### src/rtl/eth_pkg.sv
// Shared Ethernet constants, framer state encoding and the byte-wide CRC-32 step.
// The receive path reuses these constants.
package eth_pkg;

    typedef enum logic [2:0] {
        ST_IDLE,
        ST_PRE,
        ST_HDR,
        ST_PAY,
        ST_PAD,
        ST_FCS,
        ST_UNDR,
        ST_IFG
    } tx_state_t;

    localparam logic [7:0]  PREAMBLE_BYTE  = 8'h55;
    localparam logic [7:0]  SFD_BYTE       = 8'hD5;
    localparam int          MIN_BODY_BYTES = 60;
    localparam logic [31:0] CRC_POLY       = 32'h04C11DB7;
    localparam logic [31:0] CRC_INIT       = 32'hFFFFFFFF;

    // Reflected (LSB-first) CRC-32 update for one byte.
    function automatic logic [31:0] crc32_next(input logic [31:0] crc, input logic [7:0] data);
        logic [31:0] poly_r;
        logic [31:0] c;
        for (int i = 0; i < 32; i++) poly_r[i] = CRC_POLY[31-i];
        c = crc ^ {24'h0, data};
        for (int i = 0; i < 8; i++) c = c[0] ? ((c >> 1) ^ poly_r) : (c >> 1);
        return c;
    endfunction

endpackage

### src/rtl/eth_crc32.sv
// Byte-wide CRC-32 accumulator with synchronous clear and enable.
// Shared by the transmit framer and the receive FCS check.
module eth_crc32 (
    input  logic        clock,
    input  logic        reset,
    input  logic        clear,
    input  logic        enable,
    input  logic [7:0]  data,
    output logic [31:0] crc
);
    import eth_pkg::*;

    always_ff @(posedge clock) begin
        if (reset) begin
            crc <= CRC_INIT;
        end else if (clear) begin
            crc <= CRC_INIT;
        end else if (enable) begin
            crc <= crc32_next(crc, data);
        end
    end

endmodule

### src/rtl/eth_tx_framer.sv
// GMII transmit framer: preamble, header words from data memory, payload queue words,
// zero pad to minimum body length, then FCS and inter-frame gap.
//
// state | meaning
// IDLE  | waiting for start
// PRE   | 7 x 55 + D5
// HDR   | header bytes from data memory
// PAY   | payload bytes from queue
// PAD   | zero fill up to minimum body
// FCS   | ~crc, LSB first
// UNDR  | single txer byte after queue underrun
// IFG   | idle gap, done on last cycle
module eth_tx_framer #(
    parameter int HDR_WORDS   = 4,
    parameter int PAYLOAD_MAX = 371,
    parameter int IFG_BYTES   = 12
) (
    input  logic        clock,
    input  logic        reset,
    input  logic        start,
    input  logic [9:0]  hdrBase,
    input  logic [8:0]  payloadWords,
    output logic        busy,
    output logic        done,
    output logic [9:0]  DMaddr,
    input  logic [31:0] DMdata,
    input  logic [31:0] plData,
    input  logic        plValid,
    output logic        plRead,
    output logic [7:0]  txd,
    output logic        txen,
    output logic        txer
);
    import eth_pkg::*;

    localparam logic [8:0]  HDR_LAST  = 9'(HDR_WORDS - 1);
    localparam logic [8:0]  PAY_MAX   = 9'(PAYLOAD_MAX);
    localparam logic [7:0]  IFG_LAST  = 8'(IFG_BYTES - 1);
    localparam logic [10:0] BODY_LAST = 11'(MIN_BODY_BYTES - 1);

    tx_state_t   state;
    logic [7:0]  cnt;
    logic [1:0]  bcnt;
    logic [8:0]  word_cnt;
    logic [8:0]  pay_len;
    logic [10:0] body_cnt;
    logic [23:0] hdr_word;
    logic [31:0] pay_word;
    logic [31:0] crc_val;
    logic [31:0] fcs;
    logic [7:0]  body_byte;
    logic [7:0]  fcs_byte;
    logic        crc_clr;
    logic        crc_en;

    // First header byte comes straight from the memory port; the rest from the held word.
    always_comb begin
        body_byte = 8'h00;
        case (state)
            ST_HDR: begin
                case (bcnt)
                    2'd0:    body_byte = DMdata[31:24];
                    2'd1:    body_byte = hdr_word[23:16];
                    2'd2:    body_byte = hdr_word[15:8];
                    default: body_byte = hdr_word[7:0];
                endcase
            end
            ST_PAY: begin
                case (bcnt)
                    2'd0:    body_byte = pay_word[31:24];
                    2'd1:    body_byte = pay_word[23:16];
                    2'd2:    body_byte = pay_word[15:8];
                    default: body_byte = pay_word[7:0];
                endcase
            end
            default: body_byte = 8'h00;
        endcase
    end

    assign fcs = ~crc_val;

    always_comb begin
        case (cnt[1:0])
            2'd0:    fcs_byte = fcs[7:0];
            2'd1:    fcs_byte = fcs[15:8];
            2'd2:    fcs_byte = fcs[23:16];
            default: fcs_byte = fcs[31:24];
        endcase
    end

    assign crc_clr = (state == ST_IDLE) && start;
    assign crc_en  = (state == ST_HDR) || (state == ST_PAY) || (state == ST_PAD);

    eth_crc32 u_crc (
        .clock  (clock),
        .reset  (reset),
        .clear  (crc_clr),
        .enable (crc_en),
        .data   (body_byte),
        .crc    (crc_val)
    );

    always_ff @(posedge clock) begin
        if (reset) begin
            state    <= ST_IDLE;
            busy     <= 1'b0;
            done     <= 1'b0;
            plRead   <= 1'b0;
            txen     <= 1'b0;
            txer     <= 1'b0;
            txd      <= 8'h00;
            DMaddr   <= 10'h000;
            cnt      <= 8'h00;
            bcnt     <= 2'd0;
            word_cnt <= 9'd0;
            pay_len  <= 9'd0;
            body_cnt <= 11'd0;
            hdr_word <= 24'h0;
            pay_word <= 32'h0;
        end else begin
            done   <= 1'b0;
            plRead <= 1'b0;
            case (state)
                ST_IDLE: begin
                    txen <= 1'b0;
                    txer <= 1'b0;
                    txd  <= 8'h00;
                    if (start) begin
                        pay_len  <= (payloadWords > PAY_MAX) ? PAY_MAX : payloadWords;
                        DMaddr   <= hdrBase;
                        busy     <= 1'b1;
                        cnt      <= 8'h00;
                        bcnt     <= 2'd0;
                        word_cnt <= 9'd0;
                        body_cnt <= 11'd0;
                        state    <= ST_PRE;
                    end
                end
                ST_PRE: begin
                    txen <= 1'b1;
                    txd  <= (cnt == 8'd7) ? SFD_BYTE : PREAMBLE_BYTE;
                    cnt  <= cnt + 8'd1;
                    if (cnt == 8'd7) begin
                        cnt   <= 8'h00;
                        state <= ST_HDR;
                    end
                end
                ST_HDR: begin
                    txen     <= 1'b1;
                    txd      <= body_byte;
                    body_cnt <= body_cnt + 11'd1;
                    bcnt     <= bcnt + 2'd1;
                    if (bcnt == 2'd0) hdr_word <= DMdata[23:0];
                    // Advance early enough for the one-cycle memory latency to settle.
                    if (bcnt == 2'd2) DMaddr <= DMaddr + 10'd1;
                    if (bcnt == 2'd3) begin
                        if (word_cnt == HDR_LAST) begin
                            word_cnt <= 9'd0;
                            if (pay_len == 9'd0) begin
                                state <= (body_cnt < BODY_LAST) ? ST_PAD : ST_FCS;
                            end else if (plValid) begin
                                pay_word <= plData;
                                plRead   <= 1'b1;
                                state    <= ST_PAY;
                            end else begin
                                state <= ST_UNDR;
                            end
                        end else begin
                            word_cnt <= word_cnt + 9'd1;
                        end
                    end
                end
                ST_PAY: begin
                    txen     <= 1'b1;
                    txd      <= body_byte;
                    body_cnt <= body_cnt + 11'd1;
                    bcnt     <= bcnt + 2'd1;
                    if (bcnt == 2'd3) begin
                        if (word_cnt == pay_len - 9'd1) begin
                            state <= (body_cnt < BODY_LAST) ? ST_PAD : ST_FCS;
                        end else if (plValid) begin
                            pay_word <= plData;
                            plRead   <= 1'b1;
                            word_cnt <= word_cnt + 9'd1;
                        end else begin
                            state <= ST_UNDR;
                        end
                    end
                end
                ST_PAD: begin
                    txen     <= 1'b1;
                    txd      <= 8'h00;
                    body_cnt <= body_cnt + 11'd1;
                    if (body_cnt == BODY_LAST) state <= ST_FCS;
                end
                ST_FCS: begin
                    txen <= 1'b1;
                    txd  <= fcs_byte;
                    cnt  <= cnt + 8'd1;
                    if (cnt == 8'd3) begin
                        cnt   <= 8'h00;
                        state <= ST_IFG;
                    end
                end
                ST_UNDR: begin
                    txen  <= 1'b1;
                    txer  <= 1'b1;
                    txd   <= 8'h00;
                    cnt   <= 8'h00;
                    state <= ST_IFG;
                end
                ST_IFG: begin
                    txen <= 1'b0;
                    txer <= 1'b0;
                    txd  <= 8'h00;
                    if (cnt == IFG_LAST) begin
                        done  <= 1'b1;
                        busy  <= 1'b0;
                        cnt   <= 8'h00;
                        state <= ST_IDLE;
                    end else begin
                        cnt <= cnt + 8'd1;
                    end
                end
                default: state <= ST_IDLE;
            endcase
        end
    end

endmodule

### config.mk
export PLATFORM = ihp-sg13g2
export DESIGN_NAME = eth_tx_framer
export DESIGN_NICKNAME = d
export VERILOG_FILES = /design/src/rtl/eth_pkg.sv /design/src/rtl/eth_crc32.sv /design/src/rtl/eth_tx_framer.sv
export SDC_FILE = /design/constraint.sdc
export NUM_CORES = 1
export LEC_CHECK = 0
export BUFFER_PORTS_ARGS = -buffer_cell sg13g2_buf_2
export CAP_MARGIN = 30
export CORE_MARGIN = 18
export CORE_UTILIZATION = 35
export DETAILED_ROUTE_END_ITERATION = 8
export PLACE_DENSITY_LB_ADDON = 0.1
export SLEW_MARGIN = 40
export SYNTH_ARGS = -nofsm -noshare
export SYNTH_HDL_FRONTEND = slang
export SYNTH_SLANG_ARGS = --single-unit
### constraint.sdc
create_clock -name clock -period 1.79 [get_ports clock]
set_clock_uncertainty 0.1 [all_clocks]
set_input_delay 0.0895 -clock clock [delete_from_list [all_inputs] [get_ports clock]]
set_output_delay 0.0895 -clock clock [all_outputs]
set_load 0.01 [all_outputs]
* After elaboration in Yosys (flattened, before gate mapping)
Index checks and enable logic that the tools add are counted.
Storage, ports and cells: register bits 153, output and inout port bits 23
Operators by class: bitwise gates (word level) 11, $add $sub $neg 6, reductions and logical operators 32, multiplexer cells 68, eq/ne operators 31, $lt $le $gt $ge 2
Operators by type and width (count):
- 32-bit two-way mux | 14
- 13-bit NOT with 14-bit output | 8
- 8-bit one-hot mux with 3 select lines | 3
- 32-bit one-hot mux with 2 select lines | 1
- 9-bit two-way mux | 7
- 8-bit two-way mux | 5
- 8-bit one-hot mux with 5 select lines | 1
- 3-bit two-way mux | 12
- 32-bit NOT | 1
- 8-bit one-hot mux with 4 select lines | 1
- 32-bit by 8-bit XOR with 32-bit output | 1
- 9-bit one-hot mux with 3 select lines | 1
- 3-bit one-hot mux with 8 select lines | 1
- 11-bit one-hot mux with 2 select lines | 1
- 10-bit two-way mux | 2
- 10-bit one-hot mux with 2 select lines | 1
- 8-bit one-hot mux with 2 select lines | 1
- 2-bit inequality test (second input constant) | 7
- 3-bit == test (second input constant) | 4
- 6-bit AND reduction | 2
- 2-bit nonzero test | 6
- 11-bit by 1-bit adder with 11-bit output (second input constant) | 1
- 11-bit by 6-bit == test with 1-bit output (second input constant) | 1
- 11-bit by 6-bit < comparator with 1-bit output (second input constant) | 1
- 37 further kinds | 67

* Longest topological paths before layout
Gate-level depths: netlist (run 1).
depth after elaboration 20, mapped depth 13, depth with buffers taken out 9

* Cells and area by module
Synthesis (run 1) repeated with hierarchy kept, for this count alone.
Second synthesis, totals: cells, all modules 1005, area total of the unflattened synthesis 16632.0 µm²
By module, submodules not included:
- eth_tx_framer | instances 1, cells an instance 796, area an instance 13177.5 µm²
- eth_crc32 | instances 1, cells an instance 209, area an instance 3454.5 µm²

* Worst setup path after synthesis (run 1)
OpenSTA, ideal clock, no wires.
kind flip-flop to flip-flop, start point reg bcnt[0], end point reg u_crc.crc[21], slack -0.165 ns, arrival 1.729 ns, cell stages (with the launch flop) 11, cell sequence dfrbpq_1 buf_4 buf_8 mux4_1 a22oi_1 xor2_1 xnor2_1 xnor2_1 xor2_1 xnor2_1 o21ai_1
On the way: longest elaborated chain between the ends 16
RTL lines:
- start, declared | RTL line eth_tx_framer.sv:43 | logic [1:0] bcnt;
- start signal, assigned | RTL line eth_tx_framer.sv:152 | bcnt <= bcnt + 2'd1;
- start signal, assigned | RTL line eth_tx_framer.sv:177 | bcnt <= bcnt + 2'd1;
- 2-bit == test, or another cell as far along | RTL line eth_tx_framer.sv:61, eth_tx_framer.sv:69
- 8-bit one-hot mux with 3 select lines (on tied branches) | RTL line eth_tx_framer.sv:69, eth_tx_framer.sv:61
- 8-bit one-hot mux with 2 select lines * | RTL line eth_tx_framer.sv:59 | case (state)
- 32-bit by 8-bit XOR with 32-bit output * | RTL line eth_pkg.sv:27 | c = crc ^ {24'h0, data};
- 32-bit two-way mux * (2 in series) | RTL line eth_pkg.sv:28 | for (int i = 0; i < 8; i++) c = c[0] ? ((c >> 1) ^ poly_r) : (c >> 1);
- 13-bit NOT with 14-bit output (no source line)
- 32-bit two-way mux * (2 in series) | RTL line eth_pkg.sv:28
- 13-bit NOT with 14-bit output (no source line)
- 32-bit two-way mux * | RTL line eth_pkg.sv:28
- 13-bit NOT with 14-bit output (no source line)
- 32-bit two-way mux * (2 in series) | RTL line eth_pkg.sv:28
- 13-bit NOT with 14-bit output (no source line)
- 32-bit two-way mux * | RTL line eth_pkg.sv:28
- end signal, assigned | RTL line eth_crc32.sv:19 | crc <= crc32_next(crc, data);
- end, declared | RTL line eth_crc32.sv:9 | output logic [31:0] crc
Every way passes the cells marked *; elsewhere a longest branch is shown, timed or not. A chain may end at the register's enable or synchronous reset.

* Final worst setup path (run 1)
start point reg bcnt[1], end point reg u_crc.crc[21]
The elaborated chain is that of the path after synthesis.

==> impl_metrics.xml, run 1 <==
<?xml version="1.0" encoding="UTF-8"?>
<metrics>
  <group name="floorplan">
    <metric name="horizontal_die_dimension" unit="um">250.1</metric>
    <metric name="floorplan.initialDensity" unit="">0.3549</metric>
    <metric name="rows" unit="">56</metric>
    <metric name="die_outline_height" unit="um">250.1</metric>
    <metric name="top_level_ports" unit="">110</metric>
    <metric name="well_tap_count" unit="">0</metric>
    <metric name="placeableCoreArea" unit="mm^2">0.04521</metric>
    <metric name="fp.dieArea" unit="mm^2">0.06255</metric>
  </group>
  <group name="grt">
    <metric name="overflow" unit="">0</metric>
    <metric name="grt_antenna_before_repair" unit="">0</metric>
    <metric name="maximum_number_of_pins_on_one_net_before_global_route_repair" unit="">17</metric>
    <metric name="grt_pass1_wl" unit="um">58590</metric>
    <metric name="first_global_vias" unit="">8792</metric>
    <metric name="globalRouteTotalUtil" unit="">0.08056</metric>
  </group>
  <group name="critical_path">
    <metric name="timing.critical_path.arrival" unit="ns">2.08</metric>
    <metric name="worstSetupPathType" unit="">register to register</metric>
    <metric name="cpPeakStageDelay" unit="ns">0.21</metric>
    <metric name="critPathLaunchType" unit="">register</metric>
    <metric name="timing.critical_path.required" unit="ns">1.95</metric>
    <metric name="critical-path-top-delay-family" unit="">XOR/XNOR gates</metric>
    <metric name="setup.worst_path.end_class" unit="">register</metric>
    <metric name="count_of_buffering_cells_on_the_critical_path_with_inverters_included" unit="">3</metric>
    <metric name="path_max_fanout" unit="">7</metric>
    <metric name="slowest_stage" unit="">sg13g2_mux4_1</metric>
    <metric name="worst_path_most_repeated_cell" unit="">sg13g2_xnor2_1</metric>
    <metric name="worst_path_cell_trace" unit="">buf_8 -&gt; buf_8 -&gt; mux4_1 -&gt; a22oi_1 -&gt; buf_2 -&gt; xor2_1 -&gt; xnor2_1 -&gt; xnor2_1 -&gt; xor2_1 -&gt; xnor2_1 -&gt; o21ai_1</metric>
  </group>
  <group name="clock_tree">
    <metric name="worstSkewPairLatency" unit="ns">0.37</metric>
    <metric name="clock_transition_at_the_register_clock_pins_on_the_worst_setup_and_hold_paths_after_cts" unit="ns">0.03</metric>
    <metric name="numClockSinks" unit="">153</metric>
    <metric name="clock_tree.htree_level_count" unit="">5</metric>
    <metric name="cts_tree" unit="">done</metric>
    <metric name="cts.root.buffer_cell" unit="">sg13g2_buf_8</metric>
    <metric name="cts_buffer_depth" unit="">3</metric>
    <metric name="cts_buffers" unit="">49</metric>
  </group>
  <group name="logic_synthesis">
    <metric name="number_of_synthesized_register_bits" unit="">153</metric>
    <metric name="synth_top_cell_area_share" unit="">0.4672</metric>
    <metric name="synthTopCellsByArea" unit="">sg13g2_dfrbpq_1, sg13g2_nand2_1, sg13g2_a21oi_1</metric>
    <metric name="synth.largest_area_cell" unit="">sg13g2_dfrbpq_1</metric>
    <metric name="netlist-cell-type-count" unit="">36</metric>
    <metric name="post_synth_inst_count" unit="">991</metric>
    <metric name="dominantRegCellSynth" unit="">sg13g2_dfrbpq_1</metric>
    <metric name="postSynthAreaPerCell" unit="um^2">16.19</metric>
    <metric name="yosys_warnings" unit="">1</metric>
    <metric name="ys_seq_area_frac" unit="">0.4672</metric>
    <metric name="syn_area" unit="mm^2">0.01604</metric>
  </group>
  <group name="routing">
    <metric name="sum_of_metal4_wire_segment_lengths_after_detailed_routing" unit="um">315</metric>
    <metric name="drcViolationCount" unit="">0</metric>
    <metric name="antenna_left" unit="">0</metric>
    <metric name="detailed_route_via_count" unit="">8186</metric>
    <metric name="metal3_wirelength" unit="um">16510</metric>
    <metric name="detail_route.wirelength.metal2" unit="um">20710</metric>
    <metric name="finalWirelength" unit="um">37550</metric>
    <metric name="drt-vias-per-instance" unit="">5.322</metric>
    <metric name="detail_route.iter0.violations" unit="">321</metric>
    <metric name="routed_wire_length_per_instance" unit="um">24.42</metric>
    <metric name="drt_pass1_iterations" unit="">5</metric>
  </group>
  <group name="layout">
    <metric name="commonest_cells_after_routing_fill_and_taps_aside" unit="">sg13g2_buf_1, sg13g2_tiehi, sg13g2_buf_2</metric>
    <metric name="most_common_library_cell_in_the_layout_ignoring_fill_and_taps" unit="">sg13g2_buf_1</metric>
    <metric name="nets" unit="">1620</metric>
    <metric name="area_growth_syn_to_layout" unit="%">44.24</metric>
    <metric name="diodes" unit="">0</metric>
    <metric name="drive_above_1_share" unit="">0.2282</metric>
    <metric name="finish.utilization" unit="">0.5118</metric>
  </group>
  <group name="timing">
    <metric name="timing.max_slew.rel_slack" unit="">0.8645</metric>
    <metric name="worst_pin_slew" unit="ns">0.3399</metric>
    <metric name="min_period" unit="ns">1.922</metric>
    <metric name="drv_fanout" unit="">1</metric>
    <metric name="worst_slack" unit="ns">-0.1322</metric>
    <metric name="setup_viol" unit="">54</metric>
    <metric name="setup_tns" unit="ns">-2.163</metric>
    <metric name="final-max-slew-violation-count" unit="">0</metric>
    <metric name="hold_slack" unit="ns">0.1602</metric>
    <metric name="min_period_over_period" unit="">1.074</metric>
    <metric name="maximum_clock_frequency" unit="GHz">0.5202</metric>
    <metric name="final-hold-violation-count" unit="">0</metric>
    <metric name="grt_setup_unrepaired" unit="">true</metric>
  </group>
  <group name="run">
    <metric name="drv_cap" unit="">0</metric>
  </group>
  <group name="power">
    <metric name="max-vdd-ir-drop" unit="uV">13780</metric>
    <metric name="clockPowerShare" unit="">0.265</metric>
    <metric name="netSwitchingPower" unit="mW">4.085</metric>
    <metric name="power.share.switching" unit="">0.2798</metric>
    <metric name="power_frac_comb" unit="">0.350</metric>
    <metric name="power-per-cell-area" unit="mW/mm^2">630.9</metric>
    <metric name="power.internal" unit="mW">10.51</metric>
    <metric name="seq_power_share" unit="">0.385</metric>
    <metric name="cellLeakagePower" unit="nW">1528</metric>
    <metric name="design_power_total" unit="mW">14.60</metric>
  </group>
  <group name="place">
    <metric name="gp_routability_congestion" unit="">0.5250</metric>
    <metric name="dp.final_hpwl" unit="um">28340</metric>
    <metric name="dp_worst_setup_slack" unit="ns">-0.2150</metric>
    <metric name="buffer_ports.inserted" unit="">109</metric>
  </group>
  <group name="status">
    <metric name="violations" unit="">fanout limit, setup timing</metric>
    <metric name="status" unit="">finished, violations left</metric>
  </group>
  <group name="worst_hold_path">
    <metric name="hold_path_class" unit="">input port to register</metric>
  </group>
</metrics>
-- Yosys cell counts (all sizes together), types with 15 or more instances --
cell / instances
xnor2: 59
a21oi: 112
xor2: 32
nor2: 76
dfrbpq: 153
o21ai: 65
inv: 26
nor3: 17
a22oi: 29
and2: 15
nand3: 30
nand2: 182
buf: 80
mux4: 24
-- worst reg2reg max path: stages (launching register included) --
cell             delay [ns]
sg13g2_dfrbpq_2        0.19
sg13g2_buf_8           0.09
sg13g2_buf_8           0.07
sg13g2_mux4_1          0.21
sg13g2_a22oi_1         0.09
sg13g2_buf_2           0.11
sg13g2_xor2_1          0.18
sg13g2_xnor2_1         0.21
sg13g2_xnor2_1         0.19
sg13g2_xor2_1          0.18
sg13g2_xnor2_1         0.12
sg13g2_o21ai_1         0.06
-- timing repair --
item                                    4_1_cts  5_1_grt
hold buffers                                 78        0
endpoints found under the hold margin        83        0
pin swaps                                    86       45
setup buffers                                32       21
gates resized for setup                      97       68
endpoints found under the setup margin       69       81
-- through the flow --
stage,area (um^2),std cells
6_report,23140,1538
5_1_grt,23140,1538
4_1_cts,22680,1522
3_5_place_dp,19060,1356
3_3_place_gp,19060,1356
2_1_floorplan,17200,1143
-- power groups by stage --
stage                     Clock, mW  Sequential (mW)  Combinational, mW
after global placement            0             5.66               4.43
after global routing           4.11             5.68               5.61
after detailed placement          0             5.66               4.42
after floorplan                   0             5.55               3.01
after CTS                      3.94             5.62               4.88
final                          3.87             5.62               5.11
-- path summary, 6_finish.rpt --
| kind | from | end | slack (ns) | depth (start not counted) |
|---|---|---|---|---|
| setup / recovery | bcnt[1] | u_crc.crc[21] | -0.13 | 11 |
| hold / removal | payloadWords[1] | pay_len[1] | 0.16 | 4 |
| setup reg to reg | bcnt[1] | u_crc.crc[21] | -0.13 | 11 |
| hold reg to reg | pay_word[11] | pay_word[11] | 0.19 | 2 |
-- flip-flops by register name, indices dropped and copies added (netlist names) --
signal     count
done           1
pay_word      32
txer           1
DMaddr        10
txd            8
state          3
body_cnt      11
word_cnt       9
plRead         1
txen           1
bcnt           2
pay_len        9
u_crc.crc     32
cnt            8
hdr_word      24
busy           1
-- area by class of cell --
cell class	count	area (um^2)
clock buffers	49	1504
multi-input cells	731	8183
repair buffers	419	4661
clock inverters	7	38.10
flip-flops and latches	153	7501
fillers	2640	22070
tie cells	153	1110
inverters	26	145.2
-- layer usage --
layer / share of wire / up-vias / global-route usage
Metal1: - / 4489 / -
Metal2: 0.55 / 3626 / 0.2007
Metal3: 0.44 / 67 / 0.1288
Metal4: 0.0084 / 4 / 0
Metal5: 0.00045 / - / 0
-- logic make-up (layout without fill, tap and decap cells) --
group           Yosys count  count (layout)  synth area share
compound gates          223             223            0.1341
xor+xnor                 91              91           0.08233
buf+inv                 106             501           0.05394
flops                   153             153            0.4672
mux                      26              26           0.05926
other cells               1             153         0.0004524
simple gates            391             391            0.2028
Note: power is estimated with default switching activity, not from simulation.
==> run 2: changes to the inputs <==
--- a/config.mk
+++ b/config.mk
@@ -5,11 +5,11 @@
 export SDC_FILE = /design/constraint.sdc
 export NUM_CORES = 1
 export LEC_CHECK = 0
-export BUFFER_PORTS_ARGS = -buffer_cell sg13g2_buf_2
 export CAP_MARGIN = 30
 export CORE_MARGIN = 18
 export CORE_UTILIZATION = 35
 export DETAILED_ROUTE_END_ITERATION = 8
+export DONT_BUFFER_PORTS = 1
 export PLACE_DENSITY_LB_ADDON = 0.1
 export SLEW_MARGIN = 40
 export SYNTH_ARGS = -nofsm -noshare
==> run 2 against run 1 <==
The run still ends with fanout limit, setup timing unresolved. Core utilization shrank 0.91 points. Clock-buffer cell count unchanged. Via count shrank 2.4%. Cell count shrank 5.5%. Non-clock buffer count shrank 85. Critical path type unchanged.
==> impl_metrics.xml, run 2 (synthesis results as in run 1) <==
<?xml version="1.0" encoding="UTF-8"?>
<metrics>
  <group name="timing">
    <metric name="setup_tns" unit="ns">-1.144</metric>
    <metric name="worst_slack" unit="ns">-0.1076</metric>
    <metric name="grt_setup_unrepaired" unit="">true</metric>
    <metric name="final-max-slew-violation-count" unit="">0</metric>
    <metric name="maximum_clock_frequency" unit="GHz">0.5270</metric>
    <metric name="timing.max_slew.rel_slack" unit="">0.8071</metric>
    <metric name="worst_pin_slew" unit="ns">0.4838</metric>
    <metric name="hold_slack" unit="ns">0.04057</metric>
    <metric name="final-hold-violation-count" unit="">0</metric>
    <metric name="drv_fanout" unit="">2</metric>
    <metric name="min_period_over_period" unit="">1.060</metric>
    <metric name="setup_viol" unit="">29</metric>
    <metric name="min_period" unit="ns">1.898</metric>
  </group>
  <group name="critical_path">
    <metric name="critical-path-top-delay-family" unit="">XOR/XNOR gates</metric>
    <metric name="timing.critical_path.arrival" unit="ns">2.01</metric>
    <metric name="critPathLaunchType" unit="">register</metric>
    <metric name="worstSetupPathType" unit="">register to register</metric>
    <metric name="slowest_stage" unit="">sg13g2_mux4_1</metric>
    <metric name="path_max_fanout" unit="">8</metric>
    <metric name="count_of_buffering_cells_on_the_critical_path_with_inverters_included" unit="">3</metric>
    <metric name="rr_worst_depth" unit="">10</metric>
    <metric name="setup.worst_path.end_class" unit="">register</metric>
    <metric name="timing.critical_path.required" unit="ns">1.91</metric>
    <metric name="worst_path_cell_trace" unit="">buf_16 -&gt; buf_16 -&gt; mux4_1 -&gt; a22oi_1 -&gt; xor2_1 -&gt; xnor2_1 -&gt; xnor2_1 -&gt; buf_2 -&gt; and2_1 -&gt; nor4_2</metric>
    <metric name="cpPeakStageDelay" unit="ns">0.27</metric>
    <metric name="cp_num_cells" unit="">10</metric>
  </group>
  <group name="layout">
    <metric name="most_common_library_cell_in_the_layout_ignoring_fill_and_taps" unit="">sg13g2_buf_1</metric>
    <metric name="nets" unit="">1535</metric>
    <metric name="stdcell_count" unit="">1453</metric>
    <metric name="area_growth_syn_to_layout" unit="%">41.68</metric>
    <metric name="diodes" unit="">0</metric>
    <metric name="reg.largest.list" unit="">pay_word (32), u_crc.crc (32), hdr_word (24)</metric>
    <metric name="drive_above_1_share" unit="">0.1831</metric>
    <metric name="commonest_cells_after_routing_fill_and_taps_aside" unit="">sg13g2_buf_1, sg13g2_tiehi, sg13g2_dfrbpq_1</metric>
  </group>
  <group name="floorplan">
    <metric name="die_outline_height" unit="um">250.1</metric>
    <metric name="fp.dieArea" unit="mm^2">0.06255</metric>
    <metric name="floorplan.initialDensity" unit="">0.3549</metric>
    <metric name="horizontal_die_dimension" unit="um">250.1</metric>
    <metric name="rows" unit="">56</metric>
    <metric name="placeableCoreArea" unit="mm^2">0.04521</metric>
    <metric name="top_level_ports" unit="">110</metric>
    <metric name="well_tap_count" unit="">0</metric>
  </group>
  <group name="clock_tree">
    <metric name="cts_buffer_depth" unit="">3</metric>
    <metric name="cts.root.buffer_cell" unit="">sg13g2_buf_8</metric>
    <metric name="clock_transition_at_the_register_clock_pins_on_the_worst_setup_and_hold_paths_after_cts" unit="ns">0.03</metric>
    <metric name="worstSkewPairLatency" unit="ns">0.37</metric>
    <metric name="cts_tree" unit="">done</metric>
    <metric name="numClockSinks" unit="">153</metric>
    <metric name="cts_buffers" unit="">49</metric>
    <metric name="clock_tree.htree_level_count" unit="">5</metric>
  </group>
  <group name="grt">
    <metric name="globalRouteTotalUtil" unit="">0.08078</metric>
    <metric name="maximum_number_of_pins_on_one_net_before_global_route_repair" unit="">97</metric>
    <metric name="grt_pass1_wl" unit="um">58440</metric>
    <metric name="grt_antenna_before_repair" unit="">0</metric>
    <metric name="gr-usage-metal2" unit="">0.2013</metric>
    <metric name="top_usage_layer" unit="">Metal2</metric>
    <metric name="overflow" unit="">0</metric>
    <metric name="first_global_vias" unit="">8580</metric>
    <metric name="grt_util_metal4" unit="">0.001115</metric>
    <metric name="gr-usage-metal3" unit="">0.1282</metric>
  </group>
  <group name="routing">
    <metric name="drcViolationCount" unit="">0</metric>
    <metric name="drt_pass1_iterations" unit="">4</metric>
    <metric name="routed_wire_length_per_instance" unit="um">26.15</metric>
    <metric name="antenna_left" unit="">0</metric>
    <metric name="detailed_route_via_count" unit="">7987</metric>
    <metric name="finalWirelength" unit="um">37990</metric>
    <metric name="drt-vias-per-instance" unit="">5.497</metric>
    <metric name="detail_route.iter0.violations" unit="">319</metric>
  </group>
  <group name="run">
    <metric name="drv_cap" unit="">0</metric>
  </group>
  <group name="power">
    <metric name="cellLeakagePower" unit="nW">1559</metric>
    <metric name="max-vdd-ir-drop" unit="uV">11900</metric>
    <metric name="power-per-cell-area" unit="mW/mm^2">650.2</metric>
  </group>
  <group name="place">
    <metric name="number_of_placed_instances_taps_included" unit="">1231</metric>
    <metric name="buffer_ports.inserted" unit="">0</metric>
    <metric name="gp_routability_congestion" unit="">0.5297</metric>
    <metric name="dp.final_hpwl" unit="um">27110</metric>
  </group>
  <group name="status">
    <metric name="violations" unit="">fanout limit, setup timing</metric>
    <metric name="status" unit="">finished, violations left</metric>
  </group>
  <group name="worst_hold_path">
    <metric name="hold_path_class" unit="">input port to register</metric>
    <metric name="min_path_cells" unit="">2</metric>
  </group>
</metrics>
## run 2: cell count changes in the layout (fill, tap and decap cells not counted), moves of 2 or more
| cell | change |
|---|---|
| sg13g2_buf_1 | -4 |
| sg13g2_nor4_1 | -2 |
| sg13g2_a21oi_1 | -6 |
| sg13g2_dlygate4sd3_1 | +14 |
| sg13g2_buf_8 | +3 |
| sg13g2_buf_2 | -102 |
| sg13g2_buf_16 | +4 |
| sg13g2_nor4_2 | +2 |
| sg13g2_a21oi_2 | +6 |
## run 2: path summary, 6_finish.rpt
path / from / slack [ns] / endpoint
max: bcnt[1] / -0.11 / u_crc.crc[24]
min: reset / 0.04 / busy
max reg2reg: bcnt[1] / -0.11 / u_crc.crc[24]
min reg2reg: pay_word[4] / 0.19 / pay_word[4]
## run 2: what timing repair did
action	CTS	global route
setup endpoints to repair	70	106
endpoints found under the hold margin	105	85
gates resized for setup	127	63
setup buffers	58	27
hold buffers	79	15
pin swaps	85	51
## run 2: worst reg2reg max path, delay by kind of cell, from the launching register on
family	cells	stage delay, ns
compound gates	1	0.16
xor+xnor	3	0.47
buf+inv	3	0.28
flops	1	0.20
mux	1	0.27
simple gates	2	0.27
## run 2: metrics by stage
stage,cell area [um^2],power (mW),setup slack [ns],utilization
3_5_place_dp,17970,9.934,-0.2454,0.3974
5_1_grt,22730,15.54,-0.2065,0.5028
6_report,22730,14.78,-0.1076,0.5028
4_1_cts,22050,14.45,-0.06548,0.4876
3_3_place_gp,17970,9.946,-0.2503,0.3974
2_1_floorplan,17200,8.564,-0.1567,-
## run 2: report_power, final
| part | switching, mW | internal, mW | total, mW |
|---|---|---|---|
| Combinational | 2.58 | 2.64 | 5.23 |
| Sequential | 0.346 | 5.32 | 5.67 |
| Clock | 1.22 | 2.66 | 3.88 |
## run 2: metal layers
metal	wire length, um	share of wire	up-vias
Metal1	-	-	4325
Metal2	20610	0.54	3567
Metal3	16870	0.44	95
Metal4	513	0.014	0
Metal5	0	0	-
## run 2: cell type report
type                    instances  area (um^2)
clock inverters                 7        38.10
tie cells                     153         1110
inverters                      26        143.3
fillers                      2609        22480
clock buffers                  49         1504
flip-flops and latches        153         7503
multi-input cells             731         8246
repair buffers                334         4188
==> run 3: changes to the inputs <==
--- a/config.mk
+++ b/config.mk
@@ -11,6 +11,7 @@
 export DETAILED_ROUTE_END_ITERATION = 8
 export DONT_BUFFER_PORTS = 1
 export PLACE_DENSITY_LB_ADDON = 0.1
+export SKIP_LAST_GASP = 1
 export SLEW_MARGIN = 40
 export SYNTH_ARGS = -nofsm -noshare
 export SYNTH_HDL_FRONTEND = slang
==> run 3 against run 2 <==
The run still ends with fanout limit, setup timing unresolved. Die area unchanged. Core utilization grew 0.30 points. Worst setup slack got worse by 0.033 ns. Sequential share of layout area is 0.19 points lower. Power grew 1.1%. First-iteration DRC count is 2.8% higher. Combinational power is 3% higher. Via count up 0.85%. Clock-buffer cell count is the same. Largest power group unchanged. Highest routed layer unchanged.
==> impl_metrics.xml, run 3 (synthesis results as in run 1) <==
<?xml version="1.0" encoding="UTF-8"?>
<metrics>
  <group name="run">
    <metric name="drv_cap" unit="">0</metric>
  </group>
  <group name="layout">
    <metric name="finish.utilization" unit="">0.5057</metric>
    <metric name="reg.largest.list" unit="">pay_word (32), u_crc.crc (32), hdr_word (24)</metric>
    <metric name="drive_above_1_share" unit="">0.1812</metric>
    <metric name="most_common_library_cell_in_the_layout_ignoring_fill_and_taps" unit="">sg13g2_buf_1</metric>
    <metric name="fillers" unit="">2606</metric>
    <metric name="diodes" unit="">0</metric>
    <metric name="nets" unit="">1539</metric>
    <metric name="commonest_cells_after_routing_fill_and_taps_aside" unit="">sg13g2_buf_1, sg13g2_tiehi, sg13g2_dfrbpq_1</metric>
    <metric name="area_growth_syn_to_layout" unit="%">42.52</metric>
    <metric name="stdcell_area" unit="mm^2">0.02287</metric>
  </group>
  <group name="floorplan">
    <metric name="die_outline_height" unit="um">250.1</metric>
    <metric name="top_level_ports" unit="">110</metric>
    <metric name="horizontal_die_dimension" unit="um">250.1</metric>
    <metric name="rows" unit="">56</metric>
    <metric name="floorplan.initialDensity" unit="">0.3549</metric>
    <metric name="fp.dieArea" unit="mm^2">0.06255</metric>
    <metric name="placeableCoreArea" unit="mm^2">0.04521</metric>
    <metric name="well_tap_count" unit="">0</metric>
  </group>
  <group name="timing">
    <metric name="maximum_clock_frequency" unit="GHz">0.5180</metric>
    <metric name="min_period_over_period" unit="">1.079</metric>
    <metric name="hold_slack" unit="ns">0.02863</metric>
    <metric name="drv_fanout" unit="">2</metric>
    <metric name="grt_setup_unrepaired" unit="">true</metric>
    <metric name="min_period" unit="ns">1.931</metric>
    <metric name="setup_viol" unit="">29</metric>
    <metric name="worst_slack" unit="ns">-0.1406</metric>
    <metric name="worst_pin_slew" unit="ns">0.3326</metric>
    <metric name="setup_tns" unit="ns">-1.708</metric>
    <metric name="final-max-slew-violation-count" unit="">0</metric>
    <metric name="final-hold-violation-count" unit="">0</metric>
    <metric name="timing.max_slew.rel_slack" unit="">0.8674</metric>
  </group>
  <group name="place">
    <metric name="dp.final_hpwl" unit="um">27110</metric>
    <metric name="dpl-instance-area" unit="mm^2">0.01797</metric>
    <metric name="gp_routability_congestion" unit="">0.5297</metric>
    <metric name="buffer_ports.inserted" unit="">0</metric>
  </group>
  <group name="clock_tree">
    <metric name="cts_tree" unit="">done</metric>
    <metric name="cts_buffer_depth" unit="">3</metric>
    <metric name="cts.root.buffer_cell" unit="">sg13g2_buf_8</metric>
    <metric name="numClockSinks" unit="">153</metric>
    <metric name="cts_buffers" unit="">49</metric>
    <metric name="clock_transition_at_the_register_clock_pins_on_the_worst_setup_and_hold_paths_after_cts" unit="ns">0.03</metric>
    <metric name="worstSkewPairLatency" unit="ns">0.37</metric>
    <metric name="clock_tree.htree_level_count" unit="">5</metric>
  </group>
  <group name="routing">
    <metric name="finalWirelength" unit="um">38250</metric>
    <metric name="drcViolationCount" unit="">0</metric>
    <metric name="drt_pass1_iterations" unit="">4</metric>
    <metric name="drt-vias-per-instance" unit="">5.528</metric>
    <metric name="detailed_route_via_count" unit="">8055</metric>
    <metric name="detail_route.iter0.violations" unit="">328</metric>
    <metric name="routed_wire_length_per_instance" unit="um">26.26</metric>
    <metric name="antenna_left" unit="">0</metric>
  </group>
  <group name="worst_hold_path">
    <metric name="hold_path_class" unit="">input port to register</metric>
    <metric name="min_path_cells" unit="">5</metric>
  </group>
  <group name="grt">
    <metric name="first_global_vias" unit="">8571</metric>
    <metric name="globalRouteTotalUtil" unit="">0.08088</metric>
    <metric name="maximum_number_of_pins_on_one_net_before_global_route_repair" unit="">97</metric>
    <metric name="overflow" unit="">0</metric>
    <metric name="grt_pass1_wl" unit="um">58610</metric>
    <metric name="grt_antenna_before_repair" unit="">0</metric>
  </group>
  <group name="status">
    <metric name="status" unit="">finished, violations left</metric>
    <metric name="violations" unit="">fanout limit, setup timing</metric>
  </group>
  <group name="critical_path">
    <metric name="timing.critical_path.arrival" unit="ns">2.05</metric>
    <metric name="setup.worst_path.end_class" unit="">register</metric>
    <metric name="path_max_fanout" unit="">8</metric>
    <metric name="critPathLaunchType" unit="">register</metric>
    <metric name="rr_worst_depth" unit="">12</metric>
    <metric name="worstSetupPathType" unit="">register to register</metric>
    <metric name="timing.critical_path.required" unit="ns">1.91</metric>
  </group>
  <group name="power">
    <metric name="power-per-cell-area" unit="mW/mm^2">653.6</metric>
    <metric name="cellLeakagePower" unit="nW">1553</metric>
    <metric name="max-vdd-ir-drop" unit="uV">26190</metric>
  </group>
</metrics>
-- run 3: cell count changes in the layout (fill, tap and decap cells not counted), moves of 2 or more --
cell and delta:
sg13g2_a21oi_1 +2, sg13g2_a21oi_2 -2, sg13g2_buf_1 +7, sg13g2_buf_2 -12, sg13g2_buf_4 +2, sg13g2_buf_8 +7
sg13g2_nand2_1 -2, sg13g2_nand2_2 +2
-- run 3: metal layers --
metal | global-route usage | wire [um] | vias to the layer above
Metal1 | - | - | 4334
Metal2 | 0.2017 | 20570 | 3615
Metal3 | 0.1283 | 16930 | 106
Metal4 | 0.001115 | 755 | 0
Metal5 | 0 | 0 | -
-- run 3: final cells by class --
type,instances,area [um^2],area share
clock buffers,49,1504,0.06578
clock inverters,7,38.10,0.001666
inverters,26,143.3,0.006268
multi-input cells,731,8245,0.3605
flip-flops and latches,153,7503,0.3281
tie cells,153,1110,0.04856
repair buffers,338,4324,0.1891
-- run 3: metrics by stage --
stage               power, mW  instances  setup slack, ns
floorplan               8.564       1143          -0.1567
global placement        9.946       1231          -0.2503
detailed placement      9.934       1231          -0.2454
CTS                     14.44       1423         -0.06548
global route            15.72       1457          -0.2522
finish                  14.95       1457          -0.1406
-- run 3: power breakdown --
part / internal (mW) / switching (mW)
clock: 2.66 / 1.23
combinational: 2.78 / 2.61
sequential: 5.32 / 0.344
total: 10.8 / 4.18
-- run 3: path summary, 6_finish.rpt --
path / from / to / slack (ns)
hold reg to reg: hdr_word[11] / hdr_word[11] / 0.20
setup / recovery: bcnt[1] / u_crc.crc[24] / -0.14
hold / removal: plValid / state[2] / 0.03
setup reg to reg: bcnt[1] / u_crc.crc[24] / -0.14
-- run 3: what timing repair did --
item | 4_1_cts | 5_1_grt
hold endpoints to repair | 105 | 84
setup buffers | 58 | 32
endpoints found under the setup margin | 70 | 106
pin swaps | 79 | 80
hold buffers | 79 | 15
gates resized for setup | 117 | 78
-- run 3: worst max-delay path, stage by stage (launching register included) --
cell	delay (ns)
sg13g2_dfrbpq_2	0.20
sg13g2_buf_16	0.09
sg13g2_mux4_1	0.23
sg13g2_a22oi_1	0.13
sg13g2_buf_1	0.11
sg13g2_xor2_1	0.10
sg13g2_buf_2	0.12
sg13g2_xnor2_1	0.12
sg13g2_buf_4	0.16
sg13g2_buf_1	0.08
sg13g2_nand3b_1	0.08
sg13g2_a21oi_2	0.07
sg13g2_nor4_2	0.18
